$ cat src/rtl/cache_controller.sv
// Sequencing FSM for a direct-mapped 32-line x 4-word cache. It owns the tag and valid arrays,
// refills lines from memory on read misses, and writes through to memory without allocating on a miss.
module cache_controller #(
  parameter  int ADDR_W = 10,
  localparam int TAG_W  = ADDR_W - 7
) (
  input  logic              clk,
  input  logic              rst,
  input  logic              Risc_Read,
  input  logic              Risc_Write,
  input  logic [ADDR_W-1:0] Risc_Addr,
  output logic              Stall,
  output logic              Cache_Read_En,
  output logic              Cache_Write_En,
  output logic              Memory_Read_En,
  output logic              Mem_Done,
  output logic [4:0]        Line_number,
  output logic [1:0]        block_num_Addr,
  output logic [1:0]        block_num_Mem,
  output logic              Mem_Req,
  output logic              Mem_We,
  output logic [ADDR_W-1:0] Mem_Addr,
  input  logic              Mem_Ready,
  output logic [1:0]        dbg_state_o
);

  typedef enum logic [1:0] {S_IDLE, S_REFILL, S_WRITE, S_DONE} state_t;

  state_t           state_q, state_d;
  logic [1:0]       cnt_q, cnt_d;
  logic [31:0]      valid_q;
  logic [TAG_W-1:0] tag_q [32];

  logic [4:0]       idx;
  logic [TAG_W-1:0] addr_tag;
  logic             hit;
  logic             valid_clr, valid_set, tag_we;

  assign idx            = Risc_Addr[6:2];
  assign addr_tag       = Risc_Addr[ADDR_W-1:7];
  assign hit            = valid_q[idx] && (tag_q[idx] == addr_tag);
  assign Line_number    = idx;
  assign block_num_Addr = Risc_Addr[1:0];
  assign block_num_Mem  = cnt_q;
  assign dbg_state_o    = state_q;

  // Handshake: the core holds Risc_Read/Risc_Write and Risc_Addr until it samples Stall=0;
  // memory completes one word per Mem_Ready pulse while Mem_Req=1.
  always_comb begin
    state_d        = state_q;
    cnt_d          = cnt_q;
    Stall          = 1'b0;
    Cache_Read_En  = 1'b0;
    Cache_Write_En = 1'b0;
    Memory_Read_En = 1'b0;
    Mem_Done       = 1'b0;
    Mem_Req        = 1'b0;
    Mem_We         = 1'b0;
    Mem_Addr       = Risc_Addr;
    valid_clr      = 1'b0;
    valid_set      = 1'b0;
    tag_we         = 1'b0;
    unique case (state_q)
      S_IDLE: begin
        if (Risc_Read) begin
          if (hit) begin
            Cache_Read_En = 1'b1;
          end else begin
            // The line is invalidated up front so a partial refill can never look valid.
            Stall     = 1'b1;
            cnt_d     = 2'd0;
            valid_clr = 1'b1;
            state_d   = S_REFILL;
          end
        end else if (Risc_Write) begin
          Stall   = 1'b1;
          state_d = S_WRITE;
        end
      end
      S_REFILL: begin
        Stall          = 1'b1;
        Mem_Req        = 1'b1;
        Memory_Read_En = 1'b1;
        Cache_Write_En = 1'b1;
        Mem_Done       = Mem_Ready;
        Mem_Addr       = {Risc_Addr[ADDR_W-1:2], cnt_q};
        if (Mem_Ready) begin
          cnt_d = cnt_q + 2'd1;
          if (cnt_q == 2'd3) begin
            valid_set = 1'b1;
            tag_we    = 1'b1;
            state_d   = S_IDLE;
          end
        end
      end
      S_WRITE: begin
        Stall   = 1'b1;
        Mem_Req = 1'b1;
        Mem_We  = 1'b1;
        if (hit) begin
          Cache_Write_En = 1'b1;
          Mem_Done       = Mem_Ready;
        end
        if (Mem_Ready) state_d = S_DONE;
      end
      S_DONE: begin
        // Releases the core for one cycle so the held store is not taken again.
        state_d = S_IDLE;
      end
      default: state_d = S_IDLE;
    endcase
  end

  always_ff @(posedge clk) begin
    if (rst) begin
      state_q <= S_IDLE;
      cnt_q   <= 2'd0;
      valid_q <= '0;
    end else begin
      state_q <= state_d;
      cnt_q   <= cnt_d;
      if (valid_clr) valid_q[idx] <= 1'b0;
      if (valid_set) valid_q[idx] <= 1'b1;
    end
  end

  always_ff @(posedge clk) begin
    if (tag_we && !rst) tag_q[idx] <= addr_tag;
  end

endmodule
$ cat config.mk
export PLATFORM = ihp-sg13g2
export DESIGN_NAME = cache_controller
export DESIGN_NICKNAME = d
export VERILOG_FILES = /design/src/rtl/cache_controller.sv
export SDC_FILE = /design/constraint.sdc
export NUM_CORES = 1
export LEC_CHECK = 0
export BUFFER_PORTS_ARGS = -buffer_cell sg13g2_buf_4
export CAP_MARGIN = 20
export CORE_UTILIZATION = 37
export CTS_BUF_LIST = sg13g2_buf_16
export DETAILED_ROUTE_END_ITERATION = 16
export GPL_TIMING_DRIVEN = 0
export SYNTH_ARGS = -nofsm -noshare
export SYNTH_HDL_FRONTEND = slang
export SYNTH_SLANG_ARGS = --single-unit
$ cat constraint.sdc
create_clock -name clk -period 7.4 [get_ports clk]
set_input_delay 1.85 -clock clk [delete_from_list [all_inputs] [get_ports clk]]
set_output_delay 1.85 -clock clk [all_outputs]
set_load 0.02 [all_outputs]
# Word level (Yosys, flattened, before mapping)
# Memories as Yosys holds them, arrays and structs flattened.
# Index checks and enable logic that the tools add are counted.
# op_classes
reduce_logical	9
mux	39
addsub	1
div	0
mul	0
n_shift	0
n_eq_ne	12
magnitude_cmp	2
bitwise	3
# op_table
operator	n
$mux W32	3
$and A32 B32 Y32	1
$not A32 Y32	1
$or A32 B32 Y32	1
$mux W2	10
$mux W1	19
$ne A2 B2 Y1 const B	5
$pmux W2 S4	1
$eq A2 B2 Y1 const B	3
$lt A5 B6 Y1 const B	1
$ne A3 B3 Y1 const B	2
$pmux W1 S2	3
$bmux W1 S5	1
$demux W1 S5	1
$ge A5 B1 Y1 const B	1
$reduce_and A5 Y1	1
$pmux W2 S2	1
$reduce_and A4 Y1	1
$eq A3 B3 Y1	1
$logic_and A1 B1 Y1	3
$add A2 B1 Y2 const B	1
$eq A2 B1 Y1 const B	1
$logic_not A2 Y1	1
$reduce_bool A2 Y1	1
other kinds (2)	2
# totals
latchBits	0
memories	1
wordCells	70
out_inout_bits	28
register_bits	36
mem_bits_rw	96
mem_bits_ro	0
# memory_table
memory	words	width	read_ports	rd_clocked_by_memory_dff	wr	line_no	source
tag_q	32	3	1	0	1	32	logic [TAG_W-1:0] tag_q [32];

# Longest topological paths before layout
# Gate-level depths: netlist of run 1.
# logic_depth
word_depth	10
depth_mapped	12

# Least setup slack after synthesis of run 1
# OpenSTA, ideal clock, no wires.
# synth_path
kind	input port to output port
start	in Risc_Addr[3]
end	out Mem_Done
setup_slack_ns	2.380
arrival_ns	3.170
n_path_buf	3
t_required_ns	5.550
path_stages	11
cell_sequence	buf_16 > buf_16 > mux2_1 > nand3_1 > nand4_1 > nor4_2 > xnor2_1 > nor4_2 > buf_8 > a21o_1 > and2_1
# synth_via
elab_chain_cells	5
# synth_lines
element	line_no	source
from (decl)	11	input logic [ADDR_W-1:0] Risc_Addr,
$mem_v2 Z32 W3 or $bmux W1 S5 (tied branches)	n/a	
$eq A3 B3 Y1 or $mux W1 (tied branches)	41	assign hit = valid_q[idx] && (tag_q[idx] == addr_tag);
$logic_and A1 B1 Y1 (*)	41	
$mux W1 (*)	100	if (hit) begin
$pmux W1 S2 (*)	63	unique case (state_q)
to (decl)	16	output logic Mem_Done,
# Every way passes the cells marked *; elsewhere a longest branch is shown, timed or not. The select of a mux whose other input is x is not followed.

# Worst setup path in the final report of run 1
# Same ends and word-level chain as after synthesis.

==> results of run 1 <==
## power breakdown
group,internal (mW),switching [mW]
clock,0.959,0.318
sequential,0.970,0.00104
combinational,0.0412,0.0560
total,1.97,0.375
## kinds of logic after synthesis
| logic type | Yosys count |
|---|---|
| other | 1 |
| xor gates and xnor gates | 5 |
| AOI/OAI and AO/OA | 53 |
| and+or+nand+nor | 176 |
| DFF | 132 |
| buffers and inverters | 72 |
| muxes | 156 |
## registers in the layout, indices dropped and copies added, names as in the netlist
name,flops
tag_q,96
valid_q,32
block_num_Mem,2
dbg_state_o,2
## critical path, delay by kind of cell
family	cells	cell delay, ps
mux	2	350
compound gates	2	250
simple gates	2	330
buf+inv	8	1300
## layout make-up
class | instances | share of cell area (%)
buffer | 68 | 4.86
clock buffer | 49 | 13.5
clock inverter | 4 | 0.132
inverter | 4 | 0.132
multi-input combinational | 390 | 31.6
sequential | 132 | 39.3
tie | 132 | 5.82
timing repair buffer | 69 | 4.63
## stage by stage
step                      cell area, um^2  utilization [%]  power (mW)  std cells
after floorplan                     13500                -        1.04        726
after CTS                           16500             49.5        2.35        848
after detailed placement            14200             42.7        1.07        795
after global routing                16500             49.5        2.40        848
after global placement              14000             42.0        1.07        762
final                               16500             49.5        2.35        848
## placed cells by master (no fill, tap or decap), drive strengths merged, types with 2 or more instances in the layout
master	netlist	final
mux4	8	8
nand3	50	50
nor3	27	27
or2	2	2
nor2b	9	9
inv	4	8
a22oi	22	22
tiehi	1	132
nand2	48	48
a21o	2	2
nand2b	4	4
xnor2	3	3
a21oi	26	26
o21ai	2	2
nor4	5	5
nand4	12	12
mux2	148	148
dfrbpq	132	132
nor2	10	10
and2	8	8
xor2	2	2
buf	68	186
## per-layer routing
layer   global-route usage [%]  share of wire (%)  up-vias
Metal3                    13.2                 48      123
Metal4                  0.0368                3.5        2
Metal1                       -                  -     2624
Metal2                    17.8                 49     2263
Metal5                       0               0.14        -
## how the worst max path moves through the flow
stage                            start  endpoint  slack, ps  cells after the start
final                     Risc_Addr[3]  Mem_Done       1450                     14
after global routing      Risc_Addr[3]  Mem_Done       1250                     14
after CTS                 Risc_Addr[3]  Mem_Done       1380                     14
after detailed placement  Risc_Addr[3]  Mem_Done       1370                     14
after global placement    Risc_Addr[3]  Mem_Done       2100                     12
after floorplan           Risc_Addr[3]  Mem_Done       2380                     11
==> impl_metrics.yaml, run 1 <==
run_status:
  status: "finished, violations left"
  violations: "fanout limit"
worst_hold_path:
  holdCritStartpoint: "valid_q[3]$_SDFF_PP0_"
  holdPathStages: 2
  min_to: "valid_q[3]$_SDFF_PP0_"
  hold_class: "register to register"
floorplan:
  io_pins: 43
  floorplan.die_area_mm2: 0.0479
  die_h_um: 219
  start_util_pct: 37.6
  chipWidth_um: 219
  rows: 48
  taps: 0
  core-area_mm2: 0.0333
worst_setup_path:
  critPathMaxFanout: 8
  r2r_slack_ps: 5450
  arrival_ps: 4100
  worstSetupPathType: "input port to output port"
  critPathMaxStageDelay_ps: 300
  startpoint_type: "input port"
  crit_top_cell: "buf_1"
  critPathRequiredTime_ps: 5550
  r2r_cells: 11
  cp_cell_sequence: "buf_16, buf_16, buf_1, buf_4, buf_1, mux4_1, mux2_1, a221oi_1, nor4_2, buf_8, buf_1, a21o_1, and2_1, buf_4"
  endpoint_kind: "output port"
  cp_slowest_cell: "buf_1"
  r2r-end: "valid_q[1]$_SDFF_PP0_"
  r2r-start: "tag_q[0][0]$_DFFE_PP_"
timing:
  rsz0062_at_grt: "no"
  fin_skew_ps: 11.8
  worst_slew_pin_slew_ps: 512
  slew_headroom_pct: 79.6
  fanout_violations: 1
  setup_viol: 0
  period_share_pct: 80.4
  fin_ws_ps: 1450
  finalHoldViolCount: 0
  fin_crit_ps: 5950
  hold_slack_ps: 296
  clock.fmax_mhz: 168
  fin_setup_tns_ps: 0
  slew_violations: 0
final_layout:
  multi_input_area_mm2: 0.00521
  seq_area_mm2: 0.00647
  area_delta_synth_final_pct: 31.6
  diodes: 0
  drive_gt1_share_pct: 14.4
  fillerInstances: 1826
  final_nets: 861
global_route:
  antenna_found_initial: 0
  grt_pass1_wl_um: 40000
  overflow: 0
  grt_max_degree: 17
  grtUsageTotal_pct: 7.66
  grt_pass1_vias: 5308
cts:
  clock_path_buffers: 3
  clock-root-buffer: "buf_16"
  cts_inserted_buffers: 49
  post-cts-setup-buffers: 0
  clk_pin_slew_ps: 20
  hold_buffers: 0
  cts.sinks: 132
  insertion_delay_ps: 290
  h-tree-depth: 5
  tritoncts: "done"
  cts_resized: 0
logic_synthesis:
  synth_area_mm2: 0.0125
  synth_most_common_cell: "mux2_1"
  ys_types: 32
  ys.flop_type: "dfrbpq_1"
  synth_top_area_share_pct: 51.7
  synthCells: 595
  syn_area_per_cell_um2: 21.0
  synth-seq-area-share_pct: 51.7
  synthSimpleGateAreaFrac_pct: 12.9
  synth_comb_area_leader: "multiplexers"
  synth_seq_cells: 132
  synth-xor-area-share_pct: 0.580
  ys_warn_count: 1
  synth_compound_area_share_pct: 4.26
  yosys.area.top_type: "dfrbpq_1"
  muxShareOfSynthArea_pct: 23.9
  netlist_top_cells_count: "mux2_1, dfrbpq_1, nand3_1, nand2_1, buf_1"
  yosys-top-cells-area: "dfrbpq_1, mux2_1, nand3_1"
power:
  ir_drop_v: 0.00547
  p_per_area_mw_per_mm2: 143
  power_leakage_nw: 1180
detailed_routing:
  dr_wl_metal4_um: 946
  dr_wl_metal3_um: 12800
  dr.pass1.iters: 4
  vias_per_cell: 5.91
  metal2Wirelength_um: 13100
  route.detailed.drc: 0
  finalWirelength_um: 26900
  antenna_left: 0
  drt_iter0_drc: 298
  wl_per_cell_um: 31.7
  num_vias: 5012
job:
  cap_viol_max_count: 0
place:
  gp_congestion: 0.519
  place_ws_ps: 1370
  dp_hpwl_um: 20600
  port_buffers: 36
No activity file was read; power rests on OpenSTA's default activity.
==> run 2: changes to the inputs <==
- ABC_AREA: default -> 1
- clock period: 7.4 -> 5.2 ns (I/O delays scaled with it)
==> impl_metrics.yaml, run 2 <==
timing:
  fin_setup_tns_ps: 0
  clock.fmax_mhz: 203
  fin_skew_ps: 22.8
  slew_headroom_pct: 81.4
  setup_viol: 0
  fin_ws_ps: 272
  fanout_violations: 1
  rsz0062_at_grt: "no"
  finalHoldViolCount: 0
  slew_violations: 0
  period_share_pct: 94.8
  worst_slew_pin_slew_ps: 467
  fin_crit_ps: 4930
worst_hold_path:
  holdPathStages: 2
  hold_class: "register to register"
  holdCritStartpoint: "tag_q[29][1]$_DFFE_PP_"
  min_to: "tag_q[29][1]$_DFFE_PP_"
final_layout:
  finish.utilization_pct: 48.8
  top_register: "tag_q"
  drive_gt1_share_pct: 22.2
  fillerInstances: 2117
  area_delta_synth_final_pct: 29.7
  diodes: 0
  final_common_cell: "nand2_1"
  reg_top3: "tag_q: 96 flops, valid_q: 32 flops"
  seq_area_mm2: 0.00647
  largest_reg_flops: 96
  final_nets: 1164
  layout_common_cells: "nand2_1, dfrbpq_1, tiehi"
  multi_input_area_mm2: 0.00589
detailed_routing:
  wl_per_cell_um: 26.2
  num_vias: 6458
  drt_iter0_drc: 351
  dr.pass1.iters: 5
  route.detailed.drc: 0
  finalWirelength_um: 30100
  antenna_left: 0
  vias_per_cell: 5.61
worst_setup_path:
  cp_slowest_cell: "buf_1"
  critPathRequiredTime_ps: 3900
  worstSetupPathType: "input port to output port"
  r2r_cells: 10
  critPathMaxFanout: 8
  endpoint_kind: "output port"
  r2r_slack_ps: 3280
  arrival_ps: 3630
  r2r-start: "dbg_state_o[0]$_SDFFE_PP0P_"
  critPathMaxStageDelay_ps: 370
  cp.buffers_inverters: 9
  r2r-end: "tag_q[14][0]$_DFFE_PP_"
  cp_cell_sequence: "buf_8, nor2_1, buf_8, buf_1, buf_8, buf_1, a22oi_1, nand2_1, nand2_1, nand2_1, nor2_1, nand2_1, nand2_2, nor2_2, nand2_2, buf_8, buf_16, buf_1, a21oi_1, o21ai_1, buf_4"
  startpoint_type: "input port"
  crit_family: "buffers and inverters"
  cp-startpoint: "Risc_Addr[2]"
logic_synthesis:
  muxShareOfSynthArea_pct: 0
  synthCells: 891
  ys.flop_type: "dfrbpq_1"
  synth_most_common_cell: "nand2_1"
  ys_warn_count: 1
  syn_area_per_cell_um2: 15.2
  yosys.area.top_type: "dfrbpq_1"
  ys_types: 27
  synth_comb_area_leader: "simple AND/OR/NAND/NOR gates"
  synth-xor-area-share_pct: 0
  synth_area_mm2: 0.0136
  netlist_top_cells_count: "nand2_1, dfrbpq_1, o21ai_1, nand3_1, nor2_1"
  synthSimpleGateAreaFrac_pct: 33.7
  synth_top_area_share_pct: 47.6
  synth_seq_cells: 132
  synth-seq-area-share_pct: 47.6
  synth_compound_area_share_pct: 9.68
  yosys-top-cells-area: "dfrbpq_1, nand2_1, o21ai_1"
cts:
  hold_buffers: 0
  clock-root-buffer: "buf_16"
  post-cts-setup-buffers: 0
  clock_path_buffers: 3
  h-tree-depth: 5
  cts_inserted_buffers: 49
  tritoncts: "done"
  insertion_delay_ps: 300
  cts.sinks: 132
  clk_pin_slew_ps: 20
run_status:
  status: "finished, violations left"
  violations: "fanout limit"
floorplan:
  core-area_mm2: 0.0361
  io_pins: 43
  chipWidth_um: 227
  rows: 50
  die_h_um: 227
  taps: 0
  start_util_pct: 37.6
  floorplan.die_area_mm2: 0.0513
power:
  power_leakage_nw: 1280
  p_per_area_mw_per_mm2: 199
  ir_drop_v: 0.00622
  total_power_mw: 3.51
place:
  port_buffers: 40
  dp_hpwl_um: 22500
  place_ws_ps: 200
  gp_congestion: 0.443
global_route:
  antenna_found_initial: 0
  grt_pass1_vias: 6417
  grt_pass1_wl_um: 45300
  grt_max_degree: 17
  grtUsageTotal_pct: 7.97
  overflow: 0
job:
  cap_viol_max_count: 0
-- run 2: cell count changes after synthesis, moves of 17 or more --
cell     before  now
nand2_2       0   52
nand2_1      48  193
nor2_1        7   56
nor3_1       23    6
inv_1         4   23
nand3_1      50   87
nor2_2        3   31
nor2b_2       1   31
nor2b_1       8   55
o21ai_1       2   99
mux2_1      148    0
-- run 2: cell families (layout without fill, tap and decap cells) --
group	after synthesis	count (layout)
and+or+nand+nor	519	519
AOI/OAI and AO/OA	137	137
DFF	132	132
buffers and inverters	102	231
other	1	132
-- run 2: metal layers --
metal / vias to the layer above / track usage, % / wire length, um
Metal1: 3380 / - / -
Metal2: 2901 / 19.6 / 15600
Metal3: 175 / 12.8 / 13000
Metal4: 2 / 0.248 / 1430
Metal5: - / 0 / 26
-- run 2: worst min-delay path: cells and delay by family, from the launching register on --
| kind | cells | cell delay (ps) |
|---|---|---|
| AOI/OAI and AO/OA | 1 | 40 |
| and+or+nand+nor | 1 | 40 |
| DFF | 1 | 170 |
-- run 2: repair_timing --
item,CTS,global route
endpoints found under the hold margin,0,0
resized for setup,0,1
endpoints found under the setup margin,0,1
-- run 2: worst max path at each step --
stage	endpoint	cells past startpoint	slack, ps
floorplan	Stall	18	1420
global placement	Stall	17	1080
detailed placement	Stall	24	200
CTS	Stall	24	190
global route	Stall	21	60
finish	Stall	21	270
-- run 2: layout make-up --
type                    count  share of cell area, %
flip-flops and latches    132                   36.7
multi-input cells         656                   33.4
clock buffers              49                   12.6
plain buffers              71                   5.68
tie cells                 132                   5.44
repair buffers             76                   4.79
inverters                  31                   1.23
clock inverters             4                  0.124
-- run 2: power breakdown --
group,internal (mW),switching [mW]
Combinational,0.107,0.164
Clock,1.36,0.463
Sequential,1.40,0.0119
-- run 2: through the flow --
step	hold WS, ps	area (um^2)	std cells
after floorplan	266	14500	1022
after global placement	274	15100	1062
after detailed placement	280	15400	1098
after CTS	286	17600	1151
after global routing	297	17600	1151
final	283	17600	1151
